## src/rtl/dmem_ctrl_pkg.sv

```systemverilog
// Shared types and constants for the data-memory controller.
//   dmem_state_e : controller state encoding (IDLE, INIT)
//   dmem_req_t   : one requester's access payload (we, addr, wdata)
//   addr_bad     : misaligned / out-of-range address check
package dmem_ctrl_pkg;

   localparam int unsigned XLEN       = 32;
   localparam int unsigned WORD_BYTES = 4;

   // Requester indices into the two-bit request/grant vectors
   localparam int unsigned CPU = 0;
   localparam int unsigned DBG = 1;

   typedef enum logic {
      IDLE = 1'b0,
      INIT = 1'b1
   } dmem_state_e;

   typedef struct packed {
      logic            we;
      logic [XLEN-1:0] addr;
      logic [XLEN-1:0] wdata;
   } dmem_req_t;

   // True when a word access at addr is not word-aligned or runs past the end
   function automatic logic addr_bad(input logic [XLEN-1:0] addr, input int unsigned mem_bytes);
      return (addr[1:0] != 2'b00) || (addr > XLEN'(mem_bytes - WORD_BYTES));
   endfunction

endpackage

```

## src/rtl/dmem_ctrl_if.sv

```systemverilog
// Bus bundle between the controller, its two requesters and the data memory.
//   cpu_* : MEM-stage access port (request, store data, load data, stall)
//   dbg_* : debug/loader port (request, grant, registered read data)
//   mem_* : single data-memory port driven by the controller
//   slave  modport : controller view
//   master modport : requesters + memory view
interface dmem_ctrl_if
   import dmem_ctrl_pkg::*;
   ();

   logic            cpu_req;
   logic            cpu_we;
   logic [XLEN-1:0] cpu_addr;
   logic [XLEN-1:0] cpu_wdata;
   logic [XLEN-1:0] cpu_rdata;
   logic            cpu_stall;

   logic            dbg_req;
   logic            dbg_we;
   logic [XLEN-1:0] dbg_addr;
   logic [XLEN-1:0] dbg_wdata;
   logic            dbg_gnt;
   logic [XLEN-1:0] dbg_rdata;
   logic            dbg_rvalid;

   logic            addr_err;

   logic [XLEN-1:0] mem_addr;
   logic [XLEN-1:0] mem_wdata;
   logic            mem_write;
   logic            mem_read;
   logic [XLEN-1:0] mem_rdata;

   modport slave (
      input  cpu_req, cpu_we, cpu_addr, cpu_wdata,
      output cpu_rdata, cpu_stall,
      input  dbg_req, dbg_we, dbg_addr, dbg_wdata,
      output dbg_gnt, dbg_rdata, dbg_rvalid,
      output addr_err,
      output mem_addr, mem_wdata, mem_write, mem_read,
      input  mem_rdata
   );

   modport master (
      output cpu_req, cpu_we, cpu_addr, cpu_wdata,
      input  cpu_rdata, cpu_stall,
      output dbg_req, dbg_we, dbg_addr, dbg_wdata,
      input  dbg_gnt, dbg_rdata, dbg_rvalid,
      input  addr_err,
      input  mem_addr, mem_wdata, mem_write, mem_read,
      output mem_rdata
   );

endinterface

```

## src/rtl/dmem_rr_arb2.sv

```systemverilog
// Two-requester round-robin arbiter with a combinational grant.
//   clk, rst : clock, synchronous active-high reset
//   en       : arbitration allowed this cycle (no grant when low)
//   req      : request vector, bit CPU / bit DBG
//   gnt_c    : one-hot grant (combinational)
// The last-winner register moves only on contended cycles; reset favours the CPU.
module dmem_rr_arb2
   import dmem_ctrl_pkg::*;
(
   input  logic       clk,
   input  logic       rst,
   input  logic       en,
   input  logic [1:0] req,
   output logic [1:0] gnt_c
);

   // 1 when the debug port won the most recent contended cycle
   logic last_dbg;

   always_ff @(posedge clk) begin
      if (rst) begin
         last_dbg <= 1'b1;
      end else if (en && (&req)) begin
         last_dbg <= gnt_c[DBG];
      end
   end

   // Lone requester wins outright; on contention the previous loser wins
   always_comb begin
      gnt_c = 2'b00;
      if (en) begin
         if (&req) begin
            gnt_c[CPU] = last_dbg;
            gnt_c[DBG] = ~last_dbg;
         end else begin
            gnt_c = req;
         end
      end
   end

endmodule

```

## src/rtl/dmem_ctrl.sv

```systemverilog
// Data-memory sequencer/arbiter: shares one word-wide memory port between the
// MEM stage and a debug/loader port, and runs the memory-initialisation sweep.
//   clk, rst   : clock, synchronous active-high reset
//   start_init : pulse, starts the sweep when IDLE
//   init_busy  : registered, high while sweeping
//   init_done  : registered, one-cycle pulse after the last sweep write
//   bus        : cpu_*, dbg_*, addr_err and mem_* signals (slave view)
module dmem_ctrl
   import dmem_ctrl_pkg::*;
#(
   parameter int unsigned     MEM_BYTES  = 40,
   parameter logic [XLEN-1:0] INIT_VALUE = 32'h0000_0001
) (
   input  logic        clk,
   input  logic        rst,
   input  logic        start_init,
   output logic        init_busy,
   output logic        init_done,
   dmem_ctrl_if.slave  bus
);

   localparam int unsigned WORDS = MEM_BYTES / WORD_BYTES;
   localparam int unsigned CNT_W = (WORDS > 1) ? $clog2(WORDS) : 1;
   localparam logic [CNT_W-1:0] LAST_WORD = CNT_W'(WORDS - 1);

   dmem_state_e     state_q, state_d;
   logic [CNT_W-1:0] cnt_q, cnt_d;
   logic            init_busy_d, init_done_d;
   logic            dbg_rvalid_d;
   logic [XLEN-1:0] dbg_rdata_d;

   logic            arb_en_c;
   logic [1:0]      gnt_c;
   dmem_req_t       cpu_s, dbg_s, win_c;
   logic            win_bad_c;

   // Arbitration only in IDLE, outside reset, and not on the sweep-start cycle
   assign arb_en_c = ~rst & (state_q == IDLE) & ~start_init;

   dmem_rr_arb2 u_arb (
      .clk   (clk),
      .rst   (rst),
      .en    (arb_en_c),
      .req   ({bus.dbg_req, bus.cpu_req}),
      .gnt_c (gnt_c)
   );

   assign cpu_s = '{we: bus.cpu_we, addr: bus.cpu_addr, wdata: bus.cpu_wdata};
   assign dbg_s = '{we: bus.dbg_we, addr: bus.dbg_addr, wdata: bus.dbg_wdata};
   assign win_c = gnt_c[DBG] ? dbg_s : cpu_s;
   assign win_bad_c = addr_bad(win_c.addr, MEM_BYTES);

   assign bus.cpu_stall = bus.cpu_req & ~gnt_c[CPU];
   assign bus.dbg_gnt   = gnt_c[DBG];
   assign bus.cpu_rdata = (gnt_c[CPU] && !bus.cpu_we && !win_bad_c) ? bus.mem_rdata : '0;

   // State, sweep counter and registered outputs
   always_ff @(posedge clk) begin
      if (rst) begin
         state_q        <= IDLE;
         cnt_q          <= '0;
         init_busy      <= 1'b0;
         init_done      <= 1'b0;
         bus.dbg_rvalid <= 1'b0;
         bus.dbg_rdata  <= '0;
      end else begin
         state_q        <= state_d;
         cnt_q          <= cnt_d;
         init_busy      <= init_busy_d;
         init_done      <= init_done_d;
         bus.dbg_rvalid <= dbg_rvalid_d;
         bus.dbg_rdata  <= dbg_rdata_d;
      end
   end

   // Next state and memory-port drive; memory is left untouched while in reset
   always_comb begin
      state_d       = state_q;
      cnt_d         = cnt_q;
      init_done_d   = 1'b0;
      bus.mem_addr  = '0;
      bus.mem_wdata = '0;
      bus.mem_write = 1'b0;
      bus.mem_read  = 1'b0;
      bus.addr_err  = 1'b0;
      if (!rst) begin
         case (state_q)
            IDLE: begin
               if (start_init) begin
                  state_d = INIT;
                  cnt_d   = '0;
               end else if (|gnt_c) begin
                  // A bad address still consumes the grant but never reaches memory
                  if (win_bad_c) begin
                     bus.addr_err = 1'b1;
                  end else begin
                     bus.mem_addr  = win_c.addr;
                     bus.mem_wdata = win_c.wdata;
                     bus.mem_write = win_c.we;
                     bus.mem_read  = ~win_c.we;
                  end
               end
            end
            INIT: begin
               bus.mem_write = 1'b1;
               bus.mem_addr  = XLEN'({cnt_q, 2'b00});
               bus.mem_wdata = INIT_VALUE;
               if (cnt_q == LAST_WORD) begin
                  state_d     = IDLE;
                  cnt_d       = '0;
                  init_done_d = 1'b1;
               end else begin
                  cnt_d = cnt_q + 1'b1;
               end
            end
            default: state_d = IDLE;
         endcase
      end
   end

   assign init_busy_d = (state_d == INIT);

   // Debug read capture; an erroring read returns zero data
   always_comb begin
      dbg_rvalid_d = 1'b0;
      dbg_rdata_d  = bus.dbg_rdata;
      if (gnt_c[DBG] && !bus.dbg_we) begin
         dbg_rvalid_d = 1'b1;
         dbg_rdata_d  = win_bad_c ? '0 : bus.mem_rdata;
      end
   end

endmodule
```

## src/flat_wrapper.sv

```systemverilog
// flat-port wrapper written by rule: the top's interface ports become plain ports
module dmem_ctrl_flat import dmem_ctrl_pkg::*;
#(
   parameter int unsigned     MEM_BYTES  = 40,
   parameter logic [XLEN-1:0] INIT_VALUE = 32'h0000_0001
)
  (clk, rst, start_init, init_busy, init_done, bus_cpu_req, bus_cpu_we, bus_cpu_addr, bus_cpu_wdata, bus_cpu_rdata, bus_cpu_stall, bus_dbg_req, bus_dbg_we, bus_dbg_addr, bus_dbg_wdata, bus_dbg_gnt, bus_dbg_rdata, bus_dbg_rvalid, bus_addr_err, bus_mem_addr, bus_mem_wdata, bus_mem_write, bus_mem_read, bus_mem_rdata);
  dmem_ctrl_if bus_i ();
  input  logic clk;
  input  logic rst;
  input  logic start_init;
  output logic init_busy;
  output logic init_done;
  input wire logic [$bits(bus_i.cpu_req)-1:0] bus_cpu_req;
  input wire logic [$bits(bus_i.cpu_we)-1:0] bus_cpu_we;
  input wire logic [$bits(bus_i.cpu_addr)-1:0] bus_cpu_addr;
  input wire logic [$bits(bus_i.cpu_wdata)-1:0] bus_cpu_wdata;
  output wire logic [$bits(bus_i.cpu_rdata)-1:0] bus_cpu_rdata;
  output wire logic [$bits(bus_i.cpu_stall)-1:0] bus_cpu_stall;
  input wire logic [$bits(bus_i.dbg_req)-1:0] bus_dbg_req;
  input wire logic [$bits(bus_i.dbg_we)-1:0] bus_dbg_we;
  input wire logic [$bits(bus_i.dbg_addr)-1:0] bus_dbg_addr;
  input wire logic [$bits(bus_i.dbg_wdata)-1:0] bus_dbg_wdata;
  output wire logic [$bits(bus_i.dbg_gnt)-1:0] bus_dbg_gnt;
  output wire logic [$bits(bus_i.dbg_rdata)-1:0] bus_dbg_rdata;
  output wire logic [$bits(bus_i.dbg_rvalid)-1:0] bus_dbg_rvalid;
  output wire logic [$bits(bus_i.addr_err)-1:0] bus_addr_err;
  output wire logic [$bits(bus_i.mem_addr)-1:0] bus_mem_addr;
  output wire logic [$bits(bus_i.mem_wdata)-1:0] bus_mem_wdata;
  output wire logic [$bits(bus_i.mem_write)-1:0] bus_mem_write;
  output wire logic [$bits(bus_i.mem_read)-1:0] bus_mem_read;
  input wire logic [$bits(bus_i.mem_rdata)-1:0] bus_mem_rdata;
  assign bus_i.cpu_req = bus_cpu_req;
  assign bus_i.cpu_we = bus_cpu_we;
  assign bus_i.cpu_addr = bus_cpu_addr;
  assign bus_i.cpu_wdata = bus_cpu_wdata;
  assign bus_cpu_rdata = bus_i.cpu_rdata;
  assign bus_cpu_stall = bus_i.cpu_stall;
  assign bus_i.dbg_req = bus_dbg_req;
  assign bus_i.dbg_we = bus_dbg_we;
  assign bus_i.dbg_addr = bus_dbg_addr;
  assign bus_i.dbg_wdata = bus_dbg_wdata;
  assign bus_dbg_gnt = bus_i.dbg_gnt;
  assign bus_dbg_rdata = bus_i.dbg_rdata;
  assign bus_dbg_rvalid = bus_i.dbg_rvalid;
  assign bus_addr_err = bus_i.addr_err;
  assign bus_mem_addr = bus_i.mem_addr;
  assign bus_mem_wdata = bus_i.mem_wdata;
  assign bus_mem_write = bus_i.mem_write;
  assign bus_mem_read = bus_i.mem_read;
  assign bus_i.mem_rdata = bus_mem_rdata;
  dmem_ctrl #(.MEM_BYTES(MEM_BYTES), .INIT_VALUE(INIT_VALUE)) u_core (.clk(clk), .rst(rst), .start_init(start_init), .init_busy(init_busy), .init_done(init_done), .bus(bus_i));
endmodule
```

## config.mk

```make
export PLATFORM = asap7
export DESIGN_NAME = dmem_ctrl_flat
export DESIGN_NICKNAME = d
export VERILOG_FILES = /design/src/rtl/dmem_ctrl_pkg.sv /design/src/rtl/dmem_ctrl_if.sv /design/src/rtl/dmem_rr_arb2.sv /design/src/rtl/dmem_ctrl.sv /design/src/flat_wrapper.sv
export SDC_FILE = /design/constraint.sdc
export NUM_CORES = 1
export LEC_CHECK = 0
export BUFFER_PORTS_ARGS = -buffer_cell BUFx4_ASAP7_75t_R
export CAP_MARGIN = 15
export CORE_MARGIN = 2
export CORE_UTILIZATION = 43
export CORNER = WC
export DETAILED_ROUTE_END_ITERATION = 10
export PLACE_DENSITY = 0.91
export RECOVER_POWER = 100
export SLEW_MARGIN = 20
export SYNTH_ARGS = -nofsm -noshare
export SYNTH_HDL_FRONTEND = slang
export SYNTH_SLANG_ARGS = --single-unit
export TNS_END_PERCENT = 50
```

## constraint.sdc

```tcl
# times in ps, capacitances in fF
create_clock -name clk -period 920 [get_ports clk]
set_clock_uncertainty 20 [all_clocks]
set_input_delay 138 -clock clk [delete_from_list [all_inputs] [get_ports clk]]
set_output_delay 138 -clock clk [all_outputs]
set_load 1 [all_outputs]
```

# ---- Word-level counts from Yosys, hierarchy flattened
# Index checks and enable logic that the tools add are counted.
dict set report word_totals {
  register_bits 40
  out_inout_bits 136
  elab_cells 69
}
dict set report op_classes {
  add_sub_neg 1
  n_lt_le_gt_ge 1
  eq_ne 2
  n_mux 38
  bitwise 9
  n_reduce_logical 12
}
# operator n
set op_table {}
lappend op_table {{32-bit 2-to-1 mux} 10}
lappend op_table {{32-bit case mux with 2 select lines} 2}
lappend op_table {{65-bit 2-to-1 mux} 1}
lappend op_table {{32-bit by 6-bit greater-than comparator with 1-bit output, second input constant} 1}
lappend op_table {{1-bit 2-to-1 mux} 18}
lappend op_table {{4-bit 2-to-1 mux} 2}
lappend op_table {{4-bit case mux with 2 select lines} 1}
lappend op_table {{1-bit inverter} 6}
lappend op_table {{4-bit by 1-bit adder with 4-bit output, second input constant} 1}
lappend op_table {{4-bit == test, second input constant} 1}
lappend op_table {{1-bit logical AND} 4}
lappend op_table {{2-bit 2-to-1 mux} 2}
lappend op_table {{1-bit case mux with 2 select lines} 2}
lappend op_table {{2-bit OR reduction} 2}
lappend op_table {{1-bit AND} 3}
lappend op_table {{1-bit logical NOT} 3}
lappend op_table {{2-bit != test, second input constant} 1}
lappend op_table {{2-bit AND reduction} 1}
lappend op_table {{2-bit nonzero test} 1}
lappend op_table {{1-bit logical OR} 1}

# ---- Depth between registers and ports, before layout
# Gate-level depths: netlist (run 1).
dict set report depth {
  depth_word 12
  depth_mapped 9
}

# ---- Cells and area by module
# A second synthesis (run 1) with hierarchy kept.
dict set report unflattened {
  hier_cells 423
  area_unflattened_um2 44.746
}
# mod n_inst cells_per_inst area_per_inst_um2
set modules_own_cells {}
lappend modules_own_cells {dmem_ctrl 1 414 43.682}
lappend modules_own_cells {dmem_rr_arb2 1 9 1.064}

# ---- Worst setup path after synthesis (run 1)
# OpenSTA, ideal clock, no wires.
dict set report synth_path {
  path_type {input to output}
  startpoint {in bus_cpu_addr[16]}
  endpoint {out bus_mem_addr[3]}
  t_arrival_ps 555.8
  t_required_ps 762.0
  setup_slack_ps 206.2
  cell_stages 8
  path_buffers 2
  path_cell_list {OR4x1 > OR5x1 > OR3x1 > OR4x1 > AOI221x1 > BUFx3 > AO32x1 > BUFx2}
}
dict set report synth_via {
  elab_chain_len 8
}
# item line
set synth_lines {}
lappend synth_lines {{from (decl)} flat_wrapper.sv:16} ;# input wire logic [$bits(bus_i.cpu_addr)-1:0] bus_cpu_addr;
lappend synth_lines {{65-bit 2-to-1 mux} dmem_ctrl.sv:50} ;# assign win_c = gnt_c[DBG] ? dbg_s : cpu_s;
lappend synth_lines {{32-bit by 6-bit greater-than comparator with 1-bit output} dmem_ctrl_pkg.sv:27} ;# return (addr[1:0] != 2'b00) || (addr > XLEN'(mem_bytes - WORD_BYTES));
lappend synth_lines {{1-bit logical OR} dmem_ctrl_pkg.sv:27}
lappend synth_lines {{32-bit 2-to-1 mux} dmem_ctrl.sv:94} ;# if (win_bad_c) begin
lappend synth_lines {{32-bit 2-to-1 mux} dmem_ctrl.sv:92} ;# end else if (|gnt_c) begin
lappend synth_lines {{32-bit 2-to-1 mux} dmem_ctrl.sv:89} ;# if (start_init) begin
lappend synth_lines {{32-bit case mux with 2 select lines} dmem_ctrl.sv:87} ;# case (state_q)
lappend synth_lines {{32-bit 2-to-1 mux} dmem_ctrl.sv:86} ;# if (!rst) begin
lappend synth_lines {{to (decl)} flat_wrapper.sv:28} ;# output wire logic [$bits(bus_i.mem_addr)-1:0] bus_mem_addr;
# Every way passes these cells.

==> results of run 1 <==
==> power by group <==
part	internal, mW	switching [mW]	total, mW
combinational	0.0158	0.00844	0.0254
sequential	0.0405	0.000383	0.0410
clock	0.00911	0.0129	0.0220
total	0.0654	0.0217	0.0883
==> layer usage <==
layer  up-vias  wire length [microns]  GRT usage, %
M1        1842                      -             -
M2        2276                    542         18.37
M3         516                    747         19.25
M4         109                    492         14.75
M5           0                    127         4.656
M6           0                      0             0
M7           -                      0             0
==> logic make-up after synthesis <==
family / count (synthesis) / share of synthesized area (%)
XOR/XNOR: 2 / 0.7698
AO/OA/AOI/OAI: 92 / 23.06
flip-flops: 40 / 27.99
buffers and inverters: 113 / 16.79
other: 1 / 0.1050
AND/OR/NAND/NOR: 140 / 31.28
==> state kept, by name, summed over array words and instances (netlist names) <==
register	count
u_core.cnt_q	4
u_core.bus.dbg_rdata	32
u_core.u_arb.last_dbg	1
u_core.init_busy	1
u_core.bus.dbg_rvalid	1
u_core.init_done	1
==> metrics by stage <==
stage          util [%]  setup WS, ps
2_1_floorplan         -         206.2
3_3_place_gp      74.38         114.9
3_5_place_dp      74.38         99.39
4_1_cts           75.15         85.69
5_1_grt           75.06         43.98
6_report          75.06         78.40
==> cell type report <==
type,instances,area (sq um)
tie cells,28,1.225
clock inverters,1,0.07290
clock buffers,7,0.6415
well taps,70,2.041
repair buffers,285,28.85
inverters,44,1.925
flip-flops and latches,40,11.66
fillers,483,23.04
multi-input cells,234,22.91
==> cells in the mapped netlist <==
master,number
TIELOx1,1
AND3x1,44
AO32x1,40
OR2x2,2
AND4x1,31
AOI221x1,1
XOR2x2,1
OR4x1,13
DFFHQNx1,40
OA21x2,7
OR5x1,3
OR3x1,5
AOI211x1,1
NOR2x1,5
XNOR2x2,1
AOI21x1,3
BUFx2,68
AND2x2,34
AO21x1,40
NAND2x1,2
INVx2,2
INVx1,42
BUFx3,1
NAND2x2,1
==> how the worst max path moves through the flow <==
stage	slack (ps)	from	to	depth (start not counted)
floorplan	206	bus_cpu_addr[16]	bus_mem_addr[3]	8
global route	44	u_core.init_busy$_SDFF_PP0_	bus_cpu_rdata[9]	8
CTS	86	u_core.init_busy$_SDFF_PP0_	bus_mem_read	8
finish	78	u_core.init_busy$_SDFF_PP0_	bus_cpu_rdata[9]	8
global placement	115	start_init	bus_mem_read	10
detailed placement	99	start_init	bus_mem_read	10
==> worst max-delay path, delay by kind of cell, from the launching register on <==
kind / cells / cell delay (ps)
DFF: 1 / 124
AOI/OAI and AO/OA: 1 / 30
and+or+nand+nor: 4 / 251
buffers and inverters: 3 / 177
==> cell usage in the layout, fill, tap and decap left out, types with 15 or more instances in the layout <==
cell type	instances
AO32x1	40
DFFHQNx1	40
INVx1	44
TIELOx1	28
BUFx2	15
AND3x1	44
BUFx4	274
AND4x1	31
AND2x2	34
AO21x1	40
==> results.json, run 1 <==
{
  "status": "complete, no violations",
  "fraction_of_the_cycle_the_final_worst_path_needs_pct": 91.48,
  "synth_warnings": 1,
  "timing.rr.end": "u_core.bus.dbg_rdata[1]$_SDFFE_PP0P_",
  "insertedDiodeCount": 0,
  "chipWidth_microns": 13.84,
  "remaining_drc_errors": 0,
  "grt-ovfl-total": 0,
  "final_net_count": 805,
  "routed_wirelength_microns": 1909,
  "critical_r2r_launch": "u_core.init_busy$_SDFF_PP0_",
  "ys_ff_latch": 40,
  "design_area_sq_um": 69.33,
  "clock_tree.root_cell": "BUFx2",
  "timing.critical_path.cells": "AND3x1, NAND2x1, INVx1, OR4x1, AOI221x1, BUFx3, AND3x1, BUFx4",
  "post_synthesis_instance_area_sq_um": 41.67,
  "drt_pass1_iterations": 4,
  "synth_top_area_cell": "DFFHQNx1",
  "worst_skew_pair.late_latency_ps": 81,
  "timing.fmax_mhz": 1188,
  "initial_utilization_pct": 45.11,
  "report.power.total_mw": 0.08833,
  "maxSlewHeadroom_pct": 43.42,
  "slowest_cell_delay_on_critical_path_ps": 124,
  "pin_count_of_the_biggest_net_entering_global_routing": 52,
  "htreeDepth": 2,
  "detailedPlacementHpwl_microns": 1694,
  "cts_setup_buffers": 0,
  "period_minus_slack_ps": 841.6,
  "path_class": "reg2out",
  "worst-slew-pin-transition_ps": 181.0,
  "synth_top_cell_area_share_pct": 27.99,
  "reg2reg_depth": 7,
  "avgSynthCellArea_sq_um": 0.1074,
  "dp.cells": 701,
  "detailedRoute.firstIterationViolations": 136,
  "worstHoldEndpoint": "u_core.cnt_q[1]$_SDFFE_PP0P_",
  "cp-end-kind": "primary output",
  "syn-instance-count": 388,
  "floorplan.io_pins": 303,
  "drv_cap": 0,
  "tritoncts_clock_tree": "done",
  "cp-start-kind": "flip-flop",
  "min_delay_path_depth": 2,
  "quantity_of_i_o_buffers_inserted_on_ports": 274,
  "number_of_distinct_library_cells_after_synthesis": 24,
  "critical_path_peak_fanout": 51,
  "worst-r2r-setup-slack_ps": 317,
  "syn_to_final_growth_pct": 66.37,
  "unrepaired_setup_endpoints_after_global_routing": "no",
  "placementRows": 35,
  "postPlaceCellArea_sq_um": 68.70,
  "vias_in_the_first_global_route": 4527,
  "route.antenna.remaining_nets": 0,
  "cts_hold_buf": 0,
  "setup_tns_ps": 0,
  "critical-path-slowest-cell": "DFFHQNx1",
  "path_common_cell": "AND3x1",
  "cp.arrival_ps": 684,
  "worst_ep_required_ps": 762,
  "cellLeakagePower_nw": 1209,
  "worst_hold_launch": "rst",
  "fp.dieArea_sq_um": 191.7,
  "num_vias": 4743,
  "cts.reportedPaths.clkPinSlew_ps": 54,
  "yosysSeqAreaShare_pct": 27.99,
  "hold_class": "in2reg",
  "vdd_drop_max_mv": 0.6007,
  "cts_resized": 0,
  "numCtsBuffers": 5,
  "grt_util_all_layers_pct": 11.36,
  "synth.top_cells.by_area": "DFFHQNx1 (28%), BUFx2 (12%), AO32x1 (11%)",
  "cts-root-to-sink-buffers": 2,
  "finalHoldViolCount": 0,
  "power_density_nw_per_um2": 1274,
  "post_route_cells_drive_above_1_share_pct": 52.90,
  "wl_per_cell_microns": 2.693,
  "sink_count_of_the_clock_tree": 40,
  "gp_congestion": 0.6073,
  "fin_worst_hold_slack_ps": 57.47,
  "setup_viol": 0,
  "slew_violations": 0,
  "global_route_wire_length_before_repair_microns": 2726,
  "core_area_sq_um": 92.36,
  "instances_no_fill": 709,
  "detail_route.vias_per_cell": 6.690,
  "die_h_microns": 13.84
}
(Power assumes the default switching activity.)
==> inputs of run 2 (changes only) <==
--- a/config.mk
+++ b/config.mk
@@ -5,13 +5,14 @@
 export SDC_FILE = /design/constraint.sdc
 export NUM_CORES = 1
 export LEC_CHECK = 0
+export ABC_AREA = 1
 export BUFFER_PORTS_ARGS = -buffer_cell BUFx4_ASAP7_75t_R
 export CAP_MARGIN = 15
 export CORE_MARGIN = 2
-export CORE_UTILIZATION = 43
+export CORE_UTILIZATION = 49
 export CORNER = WC
 export DETAILED_ROUTE_END_ITERATION = 10
-export PLACE_DENSITY = 0.91
+export PLACE_DENSITY = 0.92
 export RECOVER_POWER = 100
 export SLEW_MARGIN = 20
 export SYNTH_ARGS = -nofsm -noshare
==> run 2 against run 1 <==
Net effect: combinational power is 41% higher; design area is 19% higher; fmax is 2.8% lower; sequential cell count stayed put; die area is 17% higher; total power is 16% higher; wire length is 6.3% higher; count of clock-buffer cells in the layout stayed put; global-route usage is 1.1 points lower; register-to-register slack better by 9 ps; critical path type unchanged; clock power is 10% higher; cell count is 17% higher.
==> results.json, run 2 <==
{
  "worst-r2r-setup-slack_ps": 326,
  "ranking_of_synthesized_cells_by_instance_count": "AO21x1 (68), NOR2x1 (59), BUFx2 (56), INVx1 (54), DFFHQNx1 (40)",
  "wl_per_cell_microns": 2.449,
  "global_route_wire_length_before_repair_microns": 2943,
  "p_sw_share_pct": 28.28,
  "worst_ep_required_ps": 762,
  "quantity_of_i_o_buffers_inserted_on_ports": 274,
  "seq_power_share_pct": 41.6,
  "period_minus_slack_ps": 865.8,
  "registers.top_by_ff_count": "u_core.bus.dbg_rdata",
  "instances_no_fill": 829,
  "critical-path-slowest-cell": "DFFHQNx1",
  "grt-ovfl-total": 0,
  "clock_tree.root_cell": "BUFx4",
  "num_vias": 5393,
  "timing.rr.end": "u_core.bus.dbg_rdata[0]$_SDFFE_PP0P_",
  "setup_viol": 0,
  "routedLengthm2_microns": 634,
  "flip_flop_count_of_the_largest_register_after_layout": 32,
  "finalHoldViolCount": 0,
  "drv_cap": 0,
  "detailedPlacementHpwl_microns": 1789,
  "yosysSeqAreaShare_pct": 19.69,
  "chipWidth_microns": 14.99,
  "die_h_microns": 14.99,
  "comb_pwr_share_pct": 34.8,
  "gp_congestion": 0.5954,
  "hold_class": "reg2reg",
  "clock_power_share_pct": 23.5,
  "worstSetupStartpoint": "u_core.init_busy$_SDFF_PP0_",
  "synth_top_cell_area_share_pct": 19.69,
  "avgSynthCellArea_sq_um": 0.1177,
  "final_cell_mix": "BUFx4 (279), AO21x1 (68), NOR2x1 (59)",
  "cp.arrival_ps": 708,
  "unrepaired_setup_endpoints_after_global_routing": "no",
  "synth_flop_cell": "DFFHQNx1",
  "cp-end-kind": "primary output",
  "ys_ff_latch": 40,
  "timing.fmax_mhz": 1155,
  "fp.dieArea_sq_um": 224.8,
  "cts_hold_buf": 0,
  "power_report.internal_total_mw": 0.07240,
  "tritoncts_clock_tree": "done",
  "post_synthesis_instance_area_sq_um": 59.22,
  "routed_wirelength_microns": 2030,
  "mostFrequentLayoutCell": "BUFx4",
  "timing.critical_path.cells": "INVx8, NOR3x2, NAND2x2, NOR2x2, INVx2, OA21x2, NAND2x1, OAI21x1, BUFx4",
  "final_net_count": 915,
  "syn-instance-count": 503,
  "core_area_sq_um": 117.8,
  "vias_in_the_first_global_route": 5238,
  "cts.reportedPaths.clkPinSlew_ps": 34,
  "post_route_cells_drive_above_1_share_pct": 46.06,
  "syn_to_final_growth_pct": 39.71,
  "leading_registers_by_flop_count": "u_core.bus.dbg_rdata: 32 flops, u_core.cnt_q: 4 flops",
  "p_sw_mw": 0.02906,
  "sink_count_of_the_clock_tree": 40,
  "ys_async_sr_fraction_pct": 0,
  "numCtsBuffers": 5,
  "power_density_nw_per_um2": 1242,
  "route.antenna.remaining_nets": 0,
  "critical_r2r_launch": "u_core.init_busy$_SDFF_PP0_",
  "worst_skew_pair.late_latency_ps": 80,
  "end_point_of_the_critical_path": "bus_mem_write",
  "placementRows": 40,
  "cts_setup_buffers": 0,
  "vdd_drop_max_mv": 1.215,
  "setup_tns_ps": 0,
  "wl_m4_microns": 393,
  "status": "complete, no violations",
  "cts-root-to-sink-buffers": 2,
  "slowest_cell_delay_on_critical_path_ps": 139,
  "remaining_drc_errors": 0,
  "worst-slew-pin-transition_ps": 202.2,
  "detailedRoute.firstIterationViolations": 156,
  "htreeDepth": 2,
  "number_of_distinct_library_cells_after_synthesis": 31,
  "critical_path_peak_fanout": 33,
  "m3_wirelength_microns": 828,
  "floorplan.io_pins": 303,
  "synth_warnings": 1,
  "dp.cells": 821,
  "path_class": "reg2out",
  "slew_violations": 0,
  "insertedDiodeCount": 0,
  "initial_utilization_pct": 50.27,
  "maxSlewHeadroom_pct": 36.81,
  "detail_route.vias_per_cell": 6.505,
  "synth.top_cells.by_area": "DFFHQNx1 (20%), AO21x1 (10%), NAND3x2 (9.8%)",
  "reg2reg_depth": 7,
  "fraction_of_the_cycle_the_final_worst_path_needs_pct": 94.11,
  "cellLeakagePower_nw": 1303,
  "cts_resized": 0,
  "pin_count_of_the_biggest_net_entering_global_routing": 37,
  "grt_util_all_layers_pct": 10.26,
  "leading_cell_type_by_number_of_instances_after_synthesis": "AO21x1",
  "cp-start-kind": "flip-flop",
  "synth_top_area_cell": "DFFHQNx1",
  "drt_pass1_iterations": 2
}
run 2: changes by cell type in the layout (fill, tap and decap cells not counted), sizes merged, moves of 21 or more:
cell	delta
NAND2	+21
NAND3	+37
NOR2	+65
AO21	+28
AO32	-38
AOI21	+30
AND2	-26
run 2: per-layer routing:
layer	vias up	share of wire (%)	global-route usage [%]
M7	-	0	0
M6	0	0	0
M5	0	8.6	5.187
M4	135	19	9.988
M3	515	41	18.29
M2	2632	31	17.66
M1	2111	-	-
run 2: critical path: cells and delay by family, from the launching register on:
family,cells,cell delay (ps)
compound gates,2,87
buf+inv,3,179
flops,1,139
simple gates,4,218
run 2: worst min-delay path by stage:
stage                                          start                                     to  cells after the start
2_1_floorplan   u_core.bus.dbg_rdata[2]$_SDFFE_PP0P_   u_core.bus.dbg_rdata[2]$_SDFFE_PP0P_                      2
3_3_place_gp   u_core.bus.dbg_rdata[11]$_SDFFE_PP0P_  u_core.bus.dbg_rdata[11]$_SDFFE_PP0P_                      2
3_5_place_dp   u_core.bus.dbg_rdata[13]$_SDFFE_PP0P_  u_core.bus.dbg_rdata[13]$_SDFFE_PP0P_                      2
4_1_cts        u_core.bus.dbg_rdata[13]$_SDFFE_PP0P_  u_core.bus.dbg_rdata[13]$_SDFFE_PP0P_                      2
5_1_grt        u_core.bus.dbg_rdata[13]$_SDFFE_PP0P_  u_core.bus.dbg_rdata[13]$_SDFFE_PP0P_                      2
6_report       u_core.bus.dbg_rdata[11]$_SDFFE_PP0P_  u_core.bus.dbg_rdata[11]$_SDFFE_PP0P_                      2
run 2: final cells by class:
type | instances | area (sq um)
inverter | 56 | 2.581
tie | 28 | 1.225
multi-input combinational | 332 | 35.15
sequential | 40 | 11.66
fill | 627 | 35.06
clock buffer | 7 | 0.7436
timing repair buffer | 285 | 28.97
clock inverter | 1 | 0.07290
tap | 80 | 2.333
run 2: through the flow:
step | worst slack, ps | area, sq um | utilization [%] | hold WS (ps) | power [mW]
after floorplan | 286.4 | 60.40 | - | 75.04 | 0.06515
after global placement | 74.61 | 84.55 | 71.77 | 77.40 | 0.08090
after detailed placement | 61.93 | 84.55 | 71.77 | 77.54 | 0.08150
after CTS | 49.27 | 85.37 | 72.46 | 78.16 | 0.1044
after global routing | 20.47 | 82.74 | 70.24 | 80.03 | 0.1058
final | 54.16 | 82.74 | 70.24 | 78.74 | 0.1028
run 2: power groups by stage:
| stage | Combinational [mW] | Clock [mW] | Sequential (mW) |
|---|---|---|---|
| after floorplan | 0.0211 | 0 | 0.0440 |
| after global placement | 0.0365 | 0 | 0.0444 |
| after detailed placement | 0.0371 | 0 | 0.0444 |
| after CTS | 0.0371 | 0.0245 | 0.0428 |
| after global routing | 0.0373 | 0.0257 | 0.0428 |
| final | 0.0358 | 0.0242 | 0.0428 |
run 2: kinds of logic after synthesis:
logic type	after synthesis	share of synthesized area [%]
AO/OA/AOI/OAI	119	20.26
buffers and inverters	130	16.45
flip-flops	40	19.69
other	1	0.07386
AND/OR/NAND/NOR	213	43.53
==> inputs of run 3 (changes only) <==
--- a/config.mk
+++ b/config.mk
@@ -8,11 +8,13 @@
 export ABC_AREA = 1
 export BUFFER_PORTS_ARGS = -buffer_cell BUFx4_ASAP7_75t_R
 export CAP_MARGIN = 15
+export CELL_PAD_IN_SITES_DETAIL_PLACEMENT = 0
+export CELL_PAD_IN_SITES_GLOBAL_PLACEMENT = 1
 export CORE_MARGIN = 2
-export CORE_UTILIZATION = 49
+export CORE_UTILIZATION = 34
 export CORNER = WC
 export DETAILED_ROUTE_END_ITERATION = 10
-export PLACE_DENSITY = 0.92
+export PLACE_DENSITY = 0.91
 export RECOVER_POWER = 100
 export SLEW_MARGIN = 20
 export SYNTH_ARGS = -nofsm -noshare
==> run 3 against run 2 <==
Net effect: fmax is 1.6% higher; cell count is 2.7% higher; critical path depth stayed put; highest routed layer is now M7; setup slack better by 14 ps; critical endpoint is now bus_addr_err; critical path type unchanged.
==> results.json, run 3 (synthesis gave the netlist of run 2 again) <==
{
  "syn_to_final_growth_pct": 41.56,
  "cp.arrival_ps": 694,
  "post_route_cells_drive_above_1_share_pct": 46.36,
  "wl_m4_microns": 414,
  "sink_count_of_the_clock_tree": 40,
  "registers.top_by_ff_count": "u_core.bus.dbg_rdata",
  "global_route_wire_length_before_repair_microns": 3170,
  "cp_top_family": "simple AND/OR/NAND/NOR gates",
  "cellLeakagePower_nw": 1313,
  "drt_pass1_iterations": 4,
  "slew_violations": 0,
  "routedLengthm2_microns": 701,
  "detailedPlacementHpwl_microns": 1862,
  "unrepaired_setup_endpoints_after_global_routing": "no",
  "routed_wirelength_microns": 2137,
  "route.antenna.remaining_nets": 0,
  "num_vias": 5457,
  "detailedRoute.firstIterationViolations": 118,
  "design_area_sq_um": 83.84,
  "tritoncts_clock_tree": "done",
  "leading_registers_by_flop_count": "u_core.bus.dbg_rdata: 32 flops, u_core.cnt_q: 4 flops",
  "path_class": "reg2out",
  "place_worst_setup_slack_ps": 134.5,
  "cp-end-kind": "primary output",
  "insertedDiodeCount": 0,
  "postPlaceCellArea_sq_um": 85.60,
  "critical_path.n_buffers_inverters": 3,
  "critical-path-slowest-cell": "DFFHQNx1",
  "period_minus_slack_ps": 852.2,
  "initial_utilization_pct": 34.83,
  "final_cell_mix": "BUFx4 (279), AO21x1 (68), NOR2x1 (59)",
  "chipWidth_microns": 17.20,
  "drv_cap": 0,
  "report.power.total_mw": 0.1089,
  "critical_path_peak_fanout": 36,
  "flip_flop_count_of_the_largest_register_after_layout": 32,
  "worst_skew_pair.late_latency_ps": 83,
  "grt-ovfl-total": 0,
  "quantity_of_i_o_buffers_inserted_on_ports": 274,
  "critical_r2r_launch": "u_core.init_busy$_SDFF_PP0_",
  "placementRows": 48,
  "gp_congestion": 0.6102,
  "fraction_of_the_cycle_the_final_worst_path_needs_pct": 92.63,
  "m3_wirelength_microns": 860,
  "setup_tns_ps": 0,
  "cts-root-to-sink-buffers": 2,
  "fin_ws_ps": 67.79,
  "hold_class": "reg2reg",
  "finalHoldViolCount": 0,
  "timing.critical_path.cells": "INVx8, NOR3x2, NAND2x2, NAND3x1, OAI22x1, BUFx3, NAND2x1, AND2x2, BUFx4",
  "numCtsBuffers": 5,
  "cts_hold_buf": 0,
  "mostFrequentLayoutCell": "BUFx4",
  "cts_resized": 0,
  "worst_ep_required_ps": 762,
  "vdd_drop_max_mv": 0.6320,
  "fp.dieArea_sq_um": 295.8,
  "power_density_nw_per_um2": 1300,
  "slowest_cell_delay_on_critical_path_ps": 147,
  "worst_hold_launch": "u_core.bus.dbg_rdata[24]$_SDFFE_PP0P_",
  "worst-slew-pin-transition_ps": 241.8,
  "cts_setup_buffers": 0,
  "worstSetupStartpoint": "u_core.init_busy$_SDFF_PP0_",
  "grt_util_all_layers_pct": 8.460,
  "timing.fmax_mhz": 1173,
  "floorplan.io_pins": 303,
  "clock_tree.root_cell": "BUFx4",
  "pin_count_of_the_biggest_net_entering_global_routing": 37,
  "remaining_drc_errors": 0,
  "vias_in_the_first_global_route": 5373,
  "maxSlewHeadroom_pct": 24.44,
  "setup_viol": 0,
  "cp-start-kind": "flip-flop",
  "htreeDepth": 2,
  "wl_per_cell_microns": 2.511,
  "core_area_sq_um": 170.1,
  "final_net_count": 921,
  "status": "complete, no violations",
  "detail_route.vias_per_cell": 6.412,
  "cts.reportedPaths.clkPinSlew_ps": 40,
  "die_h_microns": 17.20
}
[run 3: cell types whose count changed in the layout (fill, tap and decap cells not counted)]
cell	change
BUFx2	+5
BUFx10	+2
BUFx4f	-2
BUFx5	+1
INVx3	-1
INVx5	+1
NAND2x1	+1
NAND2x2	-1
[run 3: where the power goes]
group	leakage (nW)	switching [mW]	internal, mW	total (mW)
logic	1190	0.0155	0.0202	0.0368
registers	103	0.000950	0.0417	0.0427
clock network	18.5	0.0140	0.0154	0.0294
total	1310	0.0304	0.0772	0.109
[run 3: worst min-delay path: cells and delay by family, from the launching register on]
kind	cells	cell delay, ps
AO/OA/AOI/OAI	2	43
flip-flops	1	81
[run 3: through the flow]
step	cells	hold WS [ps]	util (%)
after floorplan	530	75.04	-
after global placement	843	77.70	50.33
after detailed placement	843	78.92	50.33
after CTS	851	79.20	50.93
after global routing	851	81.93	49.30
final	851	78.20	49.30
[run 3: per-layer routing]
layer | vias to the layer above | global-route usage [%] | part of all wire [%]
M1 | 2123 | - | -
M2 | 2691 | 15.28 | 33
M3 | 495 | 14.66 | 40
M4 | 144 | 8.325 | 19
M5 | 2 | 3.724 | 7.3
M6 | 2 | 0.04117 | 0
M7 | - | 0.1334 | 0.14
[run 3: final cells by class]
class / count / area [sq um]
fillers: 911 / 86.23
inverters: 56 / 2.581
flip-flops and latches: 40 / 11.66
tie cells: 28 / 1.225
repair buffers: 291 / 29.45
clock buffers: 7 / 0.9185
multi-input cells: 332 / 35.09
clock inverters: 1 / 0.1021
well taps: 96 / 2.799
[run 3: worst paths after layout]
kind | cells after the start | slack [ps] | end
min | 2 | 78 | u_core.bus.dbg_rdata[24]$_SDFFE_PP0P_
max reg2reg | 9 | 312 | u_core.bus.dbg_rdata[14]$_SDFFE_PP0P_
max | 9 | 68 | bus_addr_err
min reg2reg | 2 | 78 | u_core.bus.dbg_rdata[24]$_SDFFE_PP0P_
